**config.mk**
```make
export PLATFORM = asap7
export DESIGN_NAME = comparator_serial
export DESIGN_NICKNAME = d
export VERILOG_FILES = /design/src/rtl/comparator_pkg.sv /design/src/rtl/comparator_bit_cell.sv /design/src/rtl/comparator_serial.sv
export SDC_FILE = /design/constraint.sdc
export NUM_CORES = 1
export LEC_CHECK = 0
export ABC_AREA = 0
export BUFFER_PORTS_ARGS = -buffer_cell BUFx2_ASAP7_75t_R
export CORE_MARGIN = 0.75
export CORE_UTILIZATION = 50
export CORNER = BC
export DETAILED_ROUTE_END_ITERATION = 7
export GPL_TIMING_DRIVEN = 0
export HOLD_SLACK_MARGIN = 8.0
export PLACE_DENSITY = 0.78
export SYNTH_ARGS = -nofsm -noshare
export SYNTH_HDL_FRONTEND = slang
export SYNTH_HIERARCHICAL = 1
export SYNTH_MINIMUM_KEEP_SIZE = 0
export SYNTH_SLANG_ARGS = --single-unit
```
**constraint.sdc**
```tcl
# times in ps, capacitances in fF
create_clock -name clk -period 370 [get_ports clk]
set_input_delay 18.5 -clock clk [delete_from_list [all_inputs] [get_ports clk]]
set_output_delay 18.5 -clock clk [all_outputs]
set_load 1 [all_outputs]
```
**src/rtl/comparator_pkg.sv**
```systemverilog
// -----------------------------------------------------------------------------
// comparator_pkg
// Shared types for the bit-serial magnitude comparator:
//   state_t      - FSM state encoding (IDLE, RUN, DONE)
//   res_t        - compare result encoding (RES_EQ, RES_GT, RES_LT)
//   res_to_flags - maps a result to the {gt, eq, lt} one-hot flag triple
// -----------------------------------------------------------------------------
package comparator_pkg;

    typedef enum logic [1:0] {
        IDLE = 2'd0,
        RUN  = 2'd1,
        DONE = 2'd2
    } state_t;

    typedef enum logic [1:0] {
        RES_EQ = 2'd0,
        RES_GT = 2'd1,
        RES_LT = 2'd2
    } res_t;

    // Returns {gt, eq, lt}; exactly one bit is set for every legal result.
    function automatic logic [2:0] res_to_flags(input res_t r);
        logic [2:0] f;
        case (r)
            RES_GT:  f = 3'b100;
            RES_LT:  f = 3'b001;
            default: f = 3'b010;
        endcase
        return f;
    endfunction

endpackage

```
**src/rtl/comparator_bit_cell.sv**
```systemverilog
// -----------------------------------------------------------------------------
// comparator_bit_cell
// Combinational 1-bit magnitude compare cell.
// Ports:
//   a, b    (in)  operand bits
//   invert  (in)  swap the sense of gt/lt (used for a two's-complement sign bit)
//   gt, eq, lt (out) one-hot compare result for this bit
// -----------------------------------------------------------------------------
module comparator_bit_cell (
    input  logic a,
    input  logic b,
    input  logic invert,
    output logic gt,
    output logic eq,
    output logic lt
);

    logic w_gt_raw;
    logic w_lt_raw;

    assign w_gt_raw = a & ~b;
    assign w_lt_raw = ~a & b;

    // A set sign bit means a negative number, so the magnitude sense flips.
    assign gt = invert ? w_lt_raw : w_gt_raw;
    assign lt = invert ? w_gt_raw : w_lt_raw;
    assign eq = ~(a ^ b);

endmodule

```
**src/rtl/comparator_serial.sv**
```systemverilog
// -----------------------------------------------------------------------------
// comparator_serial
// Bit-serial N-bit magnitude comparator, MSB first, one bit per clock, with a
// start/done handshake and optional early exit at the first differing bit.
// Optional build macro: COMPARATOR_SIGNED_EN - operands are two's complement
// (the first bit compared, the sign bit, compares with inverted sense).
// Without the macro the compare is purely unsigned.
// Parameters:
//   WIDTH      - operand width (>= 1)
//   EARLY_EXIT - 1: finish on the first differing bit; 0: always scan WIDTH bits
// Ports:
//   clk, rst              - rising-edge clock, synchronous active-high reset
//   start                 - request a compare (sampled only when not busy)
//   a, b                  - operands, captured on an accepted start
//   busy                  - compare in progress
//   done                  - one-cycle pulse, result flags updated this cycle
//   a_gt_b/a_eq_b/a_lt_b  - registered result, held until the next done
// -----------------------------------------------------------------------------
module comparator_serial
    import comparator_pkg::*;
#(
    parameter int WIDTH      = 8,
    parameter int EARLY_EXIT = 1
) (
    input  logic             clk,
    input  logic             rst,
    input  logic             start,
    input  logic [WIDTH-1:0] a,
    input  logic [WIDTH-1:0] b,
    output logic             busy,
    output logic             done,
    output logic             a_gt_b,
    output logic             a_eq_b,
    output logic             a_lt_b
);

    localparam int CNT_W = (WIDTH > 1) ? $clog2(WIDTH) : 1;
    localparam logic [CNT_W-1:0] CNT_TOP = CNT_W'(WIDTH - 1);

    state_t           r_state;
    logic [WIDTH-1:0] r_sa;
    logic [WIDTH-1:0] r_sb;
    logic [CNT_W-1:0] r_cnt;
    res_t             r_res;

    logic w_first;
    logic w_invert;
    logic w_gt;
    logic w_eq;
    logic w_lt;
    logic w_diff;
    logic w_finish;
    res_t w_res_next;

    // The counter still holds its load value only while the MSB is evaluated.
    assign w_first = (r_cnt == CNT_TOP);

`ifdef COMPARATOR_SIGNED_EN
    assign w_invert = w_first;
`else
    assign w_invert = 1'b0;
`endif

    comparator_bit_cell u_cell (
        .a      (r_sa[WIDTH-1]),
        .b      (r_sb[WIDTH-1]),
        .invert (w_invert),
        .gt     (w_gt),
        .eq     (w_eq),
        .lt     (w_lt)
    );

    // Only the first difference is recorded; later bits never override it.
    always_comb begin
        w_res_next = r_res;
        if (r_res == RES_EQ) begin
            if (w_gt) begin
                w_res_next = RES_GT;
            end else if (w_lt) begin
                w_res_next = RES_LT;
            end
        end
    end

    assign w_diff   = (r_res == RES_EQ) && !w_eq;
    assign w_finish = ((EARLY_EXIT != 0) && w_diff) || (r_cnt == '0);

    always_ff @(posedge clk) begin
        if (rst) begin
            r_state <= IDLE;
            r_sa    <= '0;
            r_sb    <= '0;
            r_cnt   <= '0;
            r_res   <= RES_EQ;
            busy    <= 1'b0;
            done    <= 1'b0;
            a_gt_b  <= 1'b0;
            a_eq_b  <= 1'b0;
            a_lt_b  <= 1'b0;
        end else begin
            case (r_state)
                // IDLE and DONE both accept a new request (back-to-back use).
                IDLE, DONE: begin
                    done <= 1'b0;
                    if (start) begin
                        r_sa    <= a;
                        r_sb    <= b;
                        r_cnt   <= CNT_TOP;
                        r_res   <= RES_EQ;
                        busy    <= 1'b1;
                        r_state <= RUN;
                    end else begin
                        r_state <= IDLE;
                    end
                end
                RUN: begin
                    r_res <= w_res_next;
                    if (w_finish) begin
                        busy    <= 1'b0;
                        done    <= 1'b1;
                        {a_gt_b, a_eq_b, a_lt_b} <= res_to_flags(w_res_next);
                        r_state <= DONE;
                    end else begin
                        r_sa  <= r_sa << 1;
                        r_sb  <= r_sb << 1;
                        r_cnt <= r_cnt - CNT_W'(1);
                    end
                end
                default: begin
                    busy    <= 1'b0;
                    done    <= 1'b0;
                    r_state <= IDLE;
                end
            endcase
        end
    end

endmodule
```
### Word-level counts from Yosys, hierarchy flattened

Cells that the tools add are included.

* bits in registers: 28
* bits of input ports: 19
* logic and storage cells: 57

* add/subtract/negate cells: 1
* eq/ne operators: 7
* multiplexer cells: 21
* bitwise logic cells: 6
* reduce and logical (&&, ||, !) cells: 12

Operator list (number)
* $mux 8: 4
* $pmux 8 s2: 2
* $pmux 3 s2: 2
* $mux 2: 5
* $pmux 2 s2: 2
* $mux 3: 2
* $ne 2x2->1 const B: 3
* $reduce_and 2->1: 3
* $eq 2x1->1 const B: 2
* $eq 2x2->1 const B: 2
* $logic_not 2->1: 2
* $reduce_or 2->1: 2
* $logic_not 3->1: 1
* $mux 1: 3
* $not 1->1: 3
* $reduce_and 3->1: 1
* $sub 3x1->3 const B: 1
* $and 1x1->1: 2
* $pmux 1 s2: 1
* $reduce_bool 2->1: 1
* $logic_and 1x1->1: 1
* $logic_or 1x1->1: 1
* $xor 1x1->1: 1

### Logic depth before layout (Yosys ltp)

Gate-level depths: netlist (run 1).

* word-level depth: 7
* gate-level depth with buffers: 8
* mapped depth without buffers: 8

### By module

The synthesis (run 1) kept the hierarchy.

By module, submodules not included
* comparator_serial: times used 1, cells each 141, area an instance 20.048 um^2, sequential area each 8.165 um^2
* comparator_bit_cell: times used 1, cells each 8, area an instance 0.729 um^2, sequential area each 0.000 um^2

### Least setup slack after synthesis (run 1)

Ideal clock, no wire load.

* kind: register to register
* from: register r_sb[7]
* to: register r_sa[0]
* setup time: 15.4 ps
* data arrival time: 163.0 ps
* data required time: 354.6 ps
* slack: 191.6 ps
* cell stages (with the launch flop): 7
* clock period less this slack: 178.4 ps
* cells stage by stage: DFFHQNx1 -> INVx1 -> XNOR2x2 -> OAI22x1 -> OA21x2 -> BUFx6f -> AO32x1

* cells in the longest elaborated chain, start to end: 5

RTL lines
* from (decl): RTL line comparator_serial.sv:42 `logic [WIDTH-1:0] r_sb;`
* from (signal assigned): RTL line comparator_serial.sv:125 `r_sb <= r_sb << 1;`
* $xor 1x1->1: RTL line comparator_bit_cell.sv:27 `assign eq = ~(a ^ b);`
* $logic_and 1x1->1: RTL line comparator_serial.sv:85 `assign w_diff = (r_res == RES_EQ) && !w_eq;`
* $logic_or 1x1->1: RTL line comparator_serial.sv:86 `assign w_finish = ((EARLY_EXIT != 0) && w_diff) || (r_cnt == '0);`
* $ne 2x2->1 (no line)
* $reduce_and 3->1 (no line)
* to (signal assigned): RTL line comparator_serial.sv:124 `r_sa <= r_sa << 1;`
* to (decl): RTL line comparator_serial.sv:41 `logic [WIDTH-1:0] r_sa;`

No other way between the ends.
A chain may end at the register's enable or synchronous reset.

### Final worst setup path (run 1)

* from: register r_sb[7]
* to: register r_sb[0]

* cells in the longest elaborated chain, start to end: 5

RTL lines (RTL line)
* $xor 1x1->1: comparator_bit_cell.sv:27
* $logic_and 1x1->1: comparator_serial.sv:85
* $logic_or 1x1->1: comparator_serial.sv:86
* $ne 2x2->1 (no line)
* $reduce_and 3->1 (no line)

No other way between the ends.

==> qor.yml, run 1 <==
run_status:
  outcome: "completed"
sta:
  fin_crit_ps: 203
  post-route-period-util_pct: 54.8
  clock_skew_ps: 4.57
  fin_ws_ps: 167
  fmax_mhz: 4930
  setup_tns_ps: 0
  maxSlewHeadroom_pct: 86.7
  rsz0062_at_grt: "no"
  finalSetupViolCount: 0
  hold_viol: 0
  worst_pin_slew_ps: 42.6
  slew_viol_final: 0
yosys:
  synth_seq_cells: 28
  ys_seq_area_share_pct: 39.3
  synth.avg_cell_area_um2: 0.139
  ys_warn_count: 33
  ys_types: 26
  synthCells: 149
  syn_area_um2: 20.8
drt:
  routed_via_density: 6.43
  drt-total-wl_um: 361
  wl_m3_um: 195
  ant_nets: 0
  wl_m4_um: 25
  wire_per_inst_um: 1.52
  routed-via-count: 1525
  dr.first_iter.drc_count: 42
  drtPass1Iterations: 3
  drcViolationCount: 0
  routedLengthm2_um: 127
placement:
  place.port_buffers: 22
  dp_worst_setup_slack_ps: 180
  hpwlAfterDp_um: 266
  gp_congestion: 0.503
  dp.cells: 219
floorplan:
  io_pins: 24
  row_count: 23
  coreArea_um2: 39.9
  die_x_um: 7.95
  initial_utilization_pct: 52.1
  die_y_um: 7.95
  die_area_um2: 63.1
critical_path:
  critPathLaunchType: "flip-flop"
  critPathLaunch: "r_sb[7]$_SDFFE_PP0P_"
  worstReg2RegStart: "r_sb[7]$_SDFFE_PP0P_"
  worst-path-max-fanout: 10
  worst_ep_required_time_ps: 404
  timing.reg2reg.worst_path_depth: 7
  cp-end-kind: "flip-flop"
  path_class: "reg -> reg"
  cp_data_arrival_time_ps: 237
finish:
  antennaDiodeCount: 0
  fillCellCount: 215
  syn_to_final_growth_pct: 20.9
  final_nets: 211
  layout-drive-gt1-share_pct: 46.6
  fin_cells: 237
clock_network:
  cts_sinks: 28
  cts_tree: "built"
  ctsHoldBuffers: 10
  clock_latency_ps: 39
  cts_setup_buffers: 0
  ctsLongestPathBuffers: 2
  clkTransAtPathRegs_ps: 37
  cts_root_buffer: "BUFx2"
  cts_made_buffers: 3
  cts_max_level: 1
  postCtsResizedCells: 0
global_routing:
  grt_pass1_wl_um: 587
  overflow: 0
  gr-usage-all-layers_pct: 7.42
  grt_pass1_vias: 1446
  grt_max_degree: 17
power:
  vdd_drop_max_v: 0.00337
  p_leak_nw: 13.2
  power_per_cell_area_mw_per_mm2: 11500
min_path:
  hp-class: "in -> reg"
  hp-start: "b[7]"
  hold_depth: 4
flow_run:
  maxCapViolations: 0
==> final timing paths <==
kind,end,slack [ps]
min,r_sb[7]$_SDFFE_PP0P_,9
max,r_sb[0]$_SDFFE_PP0P_,167
min reg2reg,r_sa[7]$_SDFFE_PP0P_,42
max reg2reg,r_sb[0]$_SDFFE_PP0P_,167
==> registers in the layout, summed over array words and instances (netlist names), 2 cells and up <==
signal	cells
r_res	2
r_sa	8
r_cnt	3
r_state	2
r_sb	8
==> routing by layer <==
layer	vias to the layer above	share of wire (%)	track usage, %
M5	0	3.3	1.96
M1	621	-	-
M3	78	54	16.1
M2	810	35	15.8
M7	-	0	0
M4	16	6.9	1.79
M6	0	0	0
==> cells in the final DEF (no fill, tap or decap) <==
master,n
AND2x2,4
AND3x1,6
AND4x1,1
AND4x2,1
AO21x1,1
AO21x2,2
AO32x1,4
AO33x2,14
AOI211x1,18
AOI221x1,1
BUFx2,44
BUFx3,3
BUFx6f,4
DFFHQNx1,28
INVx1,29
INVx2,2
INVx3,1
NAND2x1,5
NAND2x2,1
NOR2x1,4
OA211x2,3
OA21x2,7
OA22x2,1
OAI21x1,1
OAI22x1,1
TIELOx1,3
XNOR2x2,2
==> critical path, cell delays in order, from the launching register on <==
cell	delay [ps]
DFFHQNx1	45
INVx1	18
XNOR2x2	32
OAI22x1	24
OA21x2	26
BUFx6f	17
AO32x1	20
BUFx2	13
==> per-stage QoR <==
step	hold WS, ps	power [mW]	util (%)	cell area (um^2)
3_5_place_dp	35.6	0.242	59.7	23.8
4_1_cts	8.07	0.291	62.2	24.8
3_3_place_gp	35.4	0.241	59.7	23.8
5_1_grt	8.12	0.299	63.0	25.1
6_report	8.67	0.290	63.0	25.1
2_1_floorplan	23.7	0.227	-	20.9
==> layout make-up <==
class | count | area [um^2] | share of cell area (%)
clock buffer | 3 | 0.219 | 0.871
inverter | 31 | 1.39 | 5.51
clock inverter | 1 | 0.0729 | 0.290
timing repair buffer | 36 | 2.62 | 10.4
tie | 3 | 0.131 | 0.522
sequential | 28 | 8.16 | 32.5
multi-input combinational | 77 | 9.97 | 39.7
buffer | 12 | 1.21 | 4.82
tap | 46 | 1.34 | 5.34
==> synth_stat cells <==
library cell,number,area (um^2)
OA21x2,7,0.714
INVx1,29,1.27
AO32x1,4,0.467
AOI221x1,1,0.204
AO21x2,2,0.204
BUFx3,3,0.262
AND3x1,6,0.525
AOI211x1,18,3.15
AO21x1,1,0.0875
DFFHQNx1,28,8.16
TIELOx1,1,0.0437
BUFx2,5,0.365
OA211x2,3,0.350
AO33x2,14,2.04
NOR2x1,4,0.350
AND4x2,1,0.117
NAND2x1,5,0.437
AND2x2,4,0.350
OAI21x1,1,0.117
AND4x1,1,0.102
INVx2,2,0.117
OAI22x1,1,0.146
BUFx6f,4,0.583
XNOR2x2,2,0.321
NAND2x2,1,0.146
OA22x2,1,0.146
==> cell families (layout without fill, tap and decap cells) <==
logic type      count (synthesis)  in the layout  synth area share (%)
xor+xnor                        2              2                  1.54
simple gates                   22             22                  9.75
flops                          28             28                  39.3
buf+inv                        43             83                  12.5
other cells                     1              3                 0.211
compound gates                 53             53                  36.7
==> where the power goes <==
part	internal (mW)	switching (mW)	total, mW
combinational	0.0488	0.0492	0.0980
clock	0.0128	0.0358	0.0486
sequential	0.134	0.00929	0.143
total	0.196	0.0943	0.290
No activity file was read; power rests on OpenSTA's default activity.
==> run 2, diff against run 1 <==
Clock period 370 ps to 192 ps, I/O delays scaled along.
==> qor.yml, run 2 (same netlist as run 1, synthesis figures left out) <==
floorplan:
  die_y_um: 7.95  # unchanged
  die_x_um: 7.95  # unchanged
  initial_utilization_pct: 52.1  # unchanged
  die_area_um2: 63.1  # unchanged
  row_count: 23  # unchanged
  io_pins: 24  # unchanged
  coreArea_um2: 39.9  # unchanged
power:
  internal_power_mw: 0.393  # was 0.196 mW
  pwr-share-comb_pct: 36.1  # was 33.8%
  p_clk_share_pct: 16.2  # was 16.8%
  power_per_cell_area_mw_per_mm2: 22000  # was 11500 mW/mm^2
  p_leak_nw: 14.1  # was 13.2 nW
  seqPwrFrac_pct: 47.7  # was 49.5%
  power.switching_mw: 0.188  # was 0.0943 mW
  vdd_drop_max_v: 0.00669  # was 0.00337 V
  switching_share_pct: 32.3  # was 32.5%
critical_path:
  crit_buf_inv: 3  # unchanged
  crit_chain: "INVx2 > XNOR2x2 > OA22x2 > BUFx6f > AO33x2 > AOI211x1 > BUFx2"  # was INVx1 > XNOR2x2 > OAI22x1 > OA21x2 > BUFx6f > AO32x1 > BUFx2
  crit_slowest_cell: "DFFHQNx1"  # unchanged
  slowest_delay_ps: 45  # about the same
  cp-end-kind: "flip-flop"  # unchanged
  cp_data_arrival_time_ps: 218  # was 237 ps
  path_delay_family: "compound AO/OA/AOI/OAI gates"  # unchanged
  worst-path-max-fanout: 8  # was 10
  path_class: "reg -> reg"  # unchanged
  worst_ep_required_time_ps: 224  # was 404 ps
  critPathLaunchType: "flip-flop"  # unchanged
sta:
  post-route-period-util_pct: 97.0  # was 54.8%
  hold_viol: 0  # unchanged
  setup_tns_ps: 0  # unchanged
  clock_skew_ps: 4.31  # was 4.57 ps
  rsz0062_at_grt: "no"  # unchanged
  slew_viol_final: 0  # unchanged
  finalSetupViolCount: 0  # unchanged
  maxSlewHeadroom_pct: 86.7  # about the same
  fin_crit_ps: 186  # was 203 ps
  worst_pin_slew_ps: 42.5  # was 42.6 ps
  fmax_mhz: 5370  # was 4930 MHz
placement:
  hpwlAfterDp_um: 266  # unchanged
  gp_congestion: 0.503  # unchanged
  place.port_buffers: 22  # unchanged
clock_network:
  cts_tree: "built"  # unchanged
  clock_latency_ps: 39  # about the same
  cts_max_level: 1  # unchanged
  clkTransAtPathRegs_ps: 37  # about the same
  cts_root_buffer: "BUFx2"  # unchanged
  cts_sinks: 28  # unchanged
  ctsLongestPathBuffers: 2  # unchanged
  cts_made_buffers: 3  # unchanged
drt:
  drtPass1Iterations: 4  # was 3
  routed-via-count: 1614  # was 1525
  drcViolationCount: 0  # unchanged
  wl_m4_um: 29  # was 25 um
  dr.first_iter.drc_count: 53  # was 42
  wl_m3_um: 211  # was 195 um
  routedLengthm2_um: 129  # was 127 um
  ant_nets: 0  # unchanged
  wire_per_inst_um: 1.53  # was 1.52 um
  routed_via_density: 6.38  # was 6.43
  drt-total-wl_um: 387  # was 361 um
global_routing:
  grt_max_degree: 17  # unchanged
  grt_pass1_vias: 1548  # was 1446
  grt_pass1_wl_um: 624  # was 587 um
  gr-usage-all-layers_pct: 7.93  # was 7.42%
  overflow: 0  # unchanged
flow_run:
  maxCapViolations: 0  # unchanged
finish:
  syn_to_final_growth_pct: 27.4  # was 20.9%
  layout_commonest_cell: "BUFx2"  # unchanged
  layout-drive-gt1-share_pct: 51.7  # was 46.6%
  utilization_pct: 66.3  # was 63.0%
  final_cell_mix: "BUFx2 (54), DFFHQNx1 (28), INVx1 (27)"  # was BUFx2 (44), INVx1 (29), DFFHQNx1 (28)
  antennaDiodeCount: 0  # unchanged
  reg.largest.list: "r_sa (8), r_sb (8), r_cnt (3)"  # unchanged
  final_nets: 227  # was 211
run_status:
  outcome: "completed"  # unchanged
min_path:
  hp-class: "in -> reg"  # unchanged
[run 2: repair_timing]
item / 4_1_cts / 5_1_grt
endpoints found under the setup margin: 6 / 3
pin swaps: 1 / 0
endpoints found under the hold margin: 24 / 0
setup buffers: 2 / 4
resized for setup: 1 / 1
hold buffers: 24 / 0
[run 2: path summary, 6_finish.rpt]
check	endpoint	slack, ps	startpoint	cells past startpoint
max	r_sb[6]$_SDFFE_PP0P_	6	r_sa[7]$_SDFFE_PP0P_	7
min	r_sb[4]$_SDFFE_PP0P_	11	b[4]	5
max reg2reg	r_sb[6]$_SDFFE_PP0P_	6	r_sa[7]$_SDFFE_PP0P_	7
min reg2reg	r_sa[4]$_SDFFE_PP0P_	42	r_sa[4]$_SDFFE_PP0P_	1
[run 2: stage by stage]
step / power, mW / worst slack, ps / hold WS, ps / std cells / instance area, um^2
CTS: 0.576 / 4.09 / 10.4 / 249 / 26.1
global placement: 0.464 / 3.27 / 26.5 / 219 / 23.8
finish: 0.581 / 5.69 / 10.9 / 253 / 26.5
floorplan: 0.437 / 13.6 / 14.8 / 151 / 20.9
global route: 0.599 / 0.0511 / 10.4 / 253 / 26.5
detailed placement: 0.467 / 2.09 / 26.7 / 219 / 23.8
[run 2: cell type report]
cell class,instances,area (um^2)
Inverter,31,1.41
Clock buffer,3,0.219
Timing Repair Buffer,52,3.94
Multi-Input combinational cell,77,9.97
Tap cell,46,1.34
Fill cell,212,13.4
Buffer,12,1.21
Tie cell,3,0.131
Sequential cell,28,8.16
Clock inverter,1,0.0729
[run 2: layer usage]
layer  track usage [%]  vias up  share of wire [%]
M7                   0        -                  0
M6                   0        0                  0
M5                2.32        2                4.1
M4                1.72       20                7.5
M3                17.5       87                 55
M2                16.7      852                 33
M1                   -      653                  -
[run 2: tightest hold or removal path, stage by stage]
cell	delay [ps]
BUFx2	10
BUFx2	12
INVx1	5
AO33x2	20
AOI211x1	7
[run 2: power by group through the flow]
stage	logic [mW]	clock network, mW	registers [mW]
6_report	0.210	0.0942	0.277
5_1_grt	0.220	0.100	0.279
4_1_cts	0.203	0.0962	0.277
3_5_place_dp	0.182	0	0.285
3_3_place_gp	0.180	0	0.284
2_1_floorplan	0.155	0	0.282
==> run 3, diff against run 2 <==
Settings changed: BUFFER_PORTS_ARGS -buffer_cell BUFx2_ASAP7_75t_R to -buffer_cell BUFx4_ASAP7_75t_R, SETUP_SLACK_MARGIN set to 30.0.
==> qor.yml, run 3 (same netlist as run 1, synthesis figures left out) <==
clock_network:
  cts_max_level: 1  # unchanged
  ctsLongestPathBuffers: 2  # unchanged
  cts_root_buffer: "BUFx2"  # unchanged
  clock_latency_ps: 39  # about the same
  cts_sinks: 28  # unchanged
  cts_tree: "built"  # unchanged
  clkTransAtPathRegs_ps: 37  # about the same
  cts_made_buffers: 3  # unchanged
placement:
  place.port_buffers: 22  # unchanged
  dp_worst_setup_slack_ps: 8.66  # was 2.09 ps
  gp_congestion: 0.511  # was 0.503
  hpwlAfterDp_um: 263  # was 266 um
critical_path:
  timing.reg2reg.worst_path_depth: 6  # was 7
  critPathLaunchType: "flip-flop"  # unchanged
  r2r_end: "r_sa[6]$_SDFFE_PP0P_"  # was r_sb[6]$_SDFFE_PP0P_
  slowest_delay_ps: 47  # was 45 ps
  worst_ep_required_time_ps: 218  # was 224 ps
  crit_slowest_cell: "DFFHQNx1"  # unchanged
  reg2reg_setup_slack_ps: 14  # was 6 ps
  path_delay_family: "compound AO/OA/AOI/OAI gates"  # unchanged
  worst-path-max-fanout: 7  # was 8
  path_class: "reg -> reg"  # unchanged
  cp_data_arrival_time_ps: 205  # was 218 ps
  cp-end-kind: "flip-flop"  # unchanged
  worstReg2RegStart: "r_sb[7]$_SDFFE_PP0P_"  # was r_sa[7]$_SDFFE_PP0P_
  critPathLaunch: "r_sb[7]$_SDFFE_PP0P_"  # was r_sa[7]$_SDFFE_PP0P_
  path_depth: 6  # was 7
  crit_chain: "INVx2 > XNOR2x2 > OA22x2 > BUFx6f > AO33x2 > AOI211x1"  # was INVx2 > XNOR2x2 > OA22x2 > BUFx6f > AO33x2 > AOI211x1 > BUFx2
  crit_buf_inv: 2  # was 3
drt:
  drt-total-wl_um: 380  # was 387 um
  ant_nets: 0  # unchanged
  routed_via_density: 6.29  # was 6.38
  drtPass1Iterations: 4  # unchanged
  drcViolationCount: 0  # unchanged
  dr.first_iter.drc_count: 38  # was 53
  routed-via-count: 1604  # was 1614
  wire_per_inst_um: 1.49  # was 1.53 um
finish:
  final_cell_mix: "BUFx2 (30), DFFHQNx1 (28), INVx1 (27)"  # was BUFx2 (54), DFFHQNx1 (28), INVx1 (27)
  reg.largest.list: "r_sa (8), r_sb (8), r_cnt (3)"  # unchanged
  antennaDiodeCount: 0  # unchanged
  layout_commonest_cell: "BUFx2"  # unchanged
  multi_input_area_um2: 9.97  # unchanged
  final_nets: 229  # was 227
  syn_to_final_growth_pct: 31.6  # was 27.4%
  layout-drive-gt1-share_pct: 52.2  # was 51.7%
  seq_area_um2: 8.16  # unchanged
  fillCellCount: 184  # was 212
global_routing:
  grt_max_degree: 17  # unchanged
  grt_pass1_vias: 1559  # was 1548
  grt_pass1_wl_um: 623  # was 624 um
  gr-usage-all-layers_pct: 7.87  # was 7.93%
  overflow: 0  # unchanged
floorplan:
  initial_utilization_pct: 52.1  # unchanged
  row_count: 23  # unchanged
  die_x_um: 7.95  # unchanged
  die_area_um2: 63.1  # unchanged
  io_pins: 24  # unchanged
  die_y_um: 7.95  # unchanged
  coreArea_um2: 39.9  # unchanged
min_path:
  whs_endpoint: "r_sa[0]$_SDFFE_PP0P_"  # was r_sb[4]$_SDFFE_PP0P_
  hold_depth: 4  # was 5
  hp-start: "a[0]"  # was b[4]
  hp-class: "in -> reg"  # unchanged
sta:
  finalSetupViolCount: 0  # unchanged
  fin_ws_ps: 13.9  # was 5.69 ps
  rsz0062_at_grt: "yes"  # was no
  worst_pin_slew_ps: 41.3  # was 42.5 ps
  maxSlewHeadroom_pct: 87.1  # was 86.7%
  slew_viol_final: 0  # unchanged
  post-route-period-util_pct: 92.7  # was 97.0%
  clock_skew_ps: 4.16  # was 4.31 ps
  fin_crit_ps: 178  # was 186 ps
  hold_viol: 0  # unchanged
  fmax_mhz: 5620  # was 5370 MHz
  setup_tns_ps: 0  # unchanged
flow_run:
  maxCapViolations: 0  # unchanged
power:
  power_per_cell_area_mw_per_mm2: 22200  # was 22000 mW/mm^2
  p_total_mw: 0.608  # was 0.581 mW
  vdd_drop_max_v: 0.00788  # was 0.00669 V
  p_leak_nw: 15.1  # was 14.1 nW
run_status:
  outcome: "completed"  # unchanged
run 3: cell count changes in the layout (fill, tap and decap cells not counted):
cell and change:
BUFx2 -24, BUFx3 +3, BUFx4f +1, BUFx4 +22
run 3: final cells by class:
class	count	area share, %
plain buffers	12	4.43
well taps	46	4.91
inverters	31	5.17
clock inverters	1	0.267
clock buffers	3	0.800
repair buffers	54	17.6
flip-flops and latches	28	29.9
multi-input cells	77	36.5
tie cells	3	0.480
run 3: how the worst max path moves through the flow:
stage | slack, ps | endpoint
2_1_floorplan | 19 | r_sa[1]$_SDFFE_PP0P_
3_3_place_gp | 8 | r_sa[4]$_SDFFE_PP0P_
3_5_place_dp | 9 | r_sa[3]$_SDFFE_PP0P_
4_1_cts | 15 | r_sa[6]$_SDFFE_PP0P_
5_1_grt | 10 | r_sa[6]$_SDFFE_PP0P_
6_report | 14 | r_sa[6]$_SDFFE_PP0P_
run 3: per-stage QoR:
stage / hold slack (ps) / instance area, um^2 / utilization, % / std cells
6_report: 11.8 / 27.3 / 68.5 / 255
3_5_place_dp: 32.0 / 24.5 / 61.3 / 219
3_3_place_gp: 32.0 / 24.5 / 61.3 / 219
4_1_cts: 11.1 / 27.2 / 68.2 / 254
2_1_floorplan: 14.8 / 20.9 / - / 151
5_1_grt: 11.0 / 27.3 / 68.5 / 255
run 3: per-layer routing:
layer	vias to the layer above	global-route usage, %	wire length (um)
M1	657	-	-
M3	82	17.2	197
M7	-	0	0
M5	0	2.25	16
M6	0	0	0
M4	20	1.72	27
M2	845	16.8	138
run 3: what timing repair did:
item	in CTS	in global routing
setup buffers	9	1
hold buffers	21	0
gates cloned	1	0
endpoints found under the hold margin	24	0
endpoints found under the setup margin	23	27
resized for setup	0	1
pin swaps	6	2
run 3: worst reg2reg max path: cells and delay by family (launching register included):
family                 cells  stage delay, ps
XOR/XNOR                   1              28
buffers and inverters      2              26
flip-flops                 1              47
AO/OA/AOI/OAI              3              65
run 3: where the power goes:
| group | switching (mW) | internal [mW] | leakage (nW) |
|---|---|---|---|
| combinational | 0.104 | 0.133 | 10.4 |
| sequential | 0.0186 | 0.259 | 4.52 |
| clock | 0.0690 | 0.0248 | 0.179 |
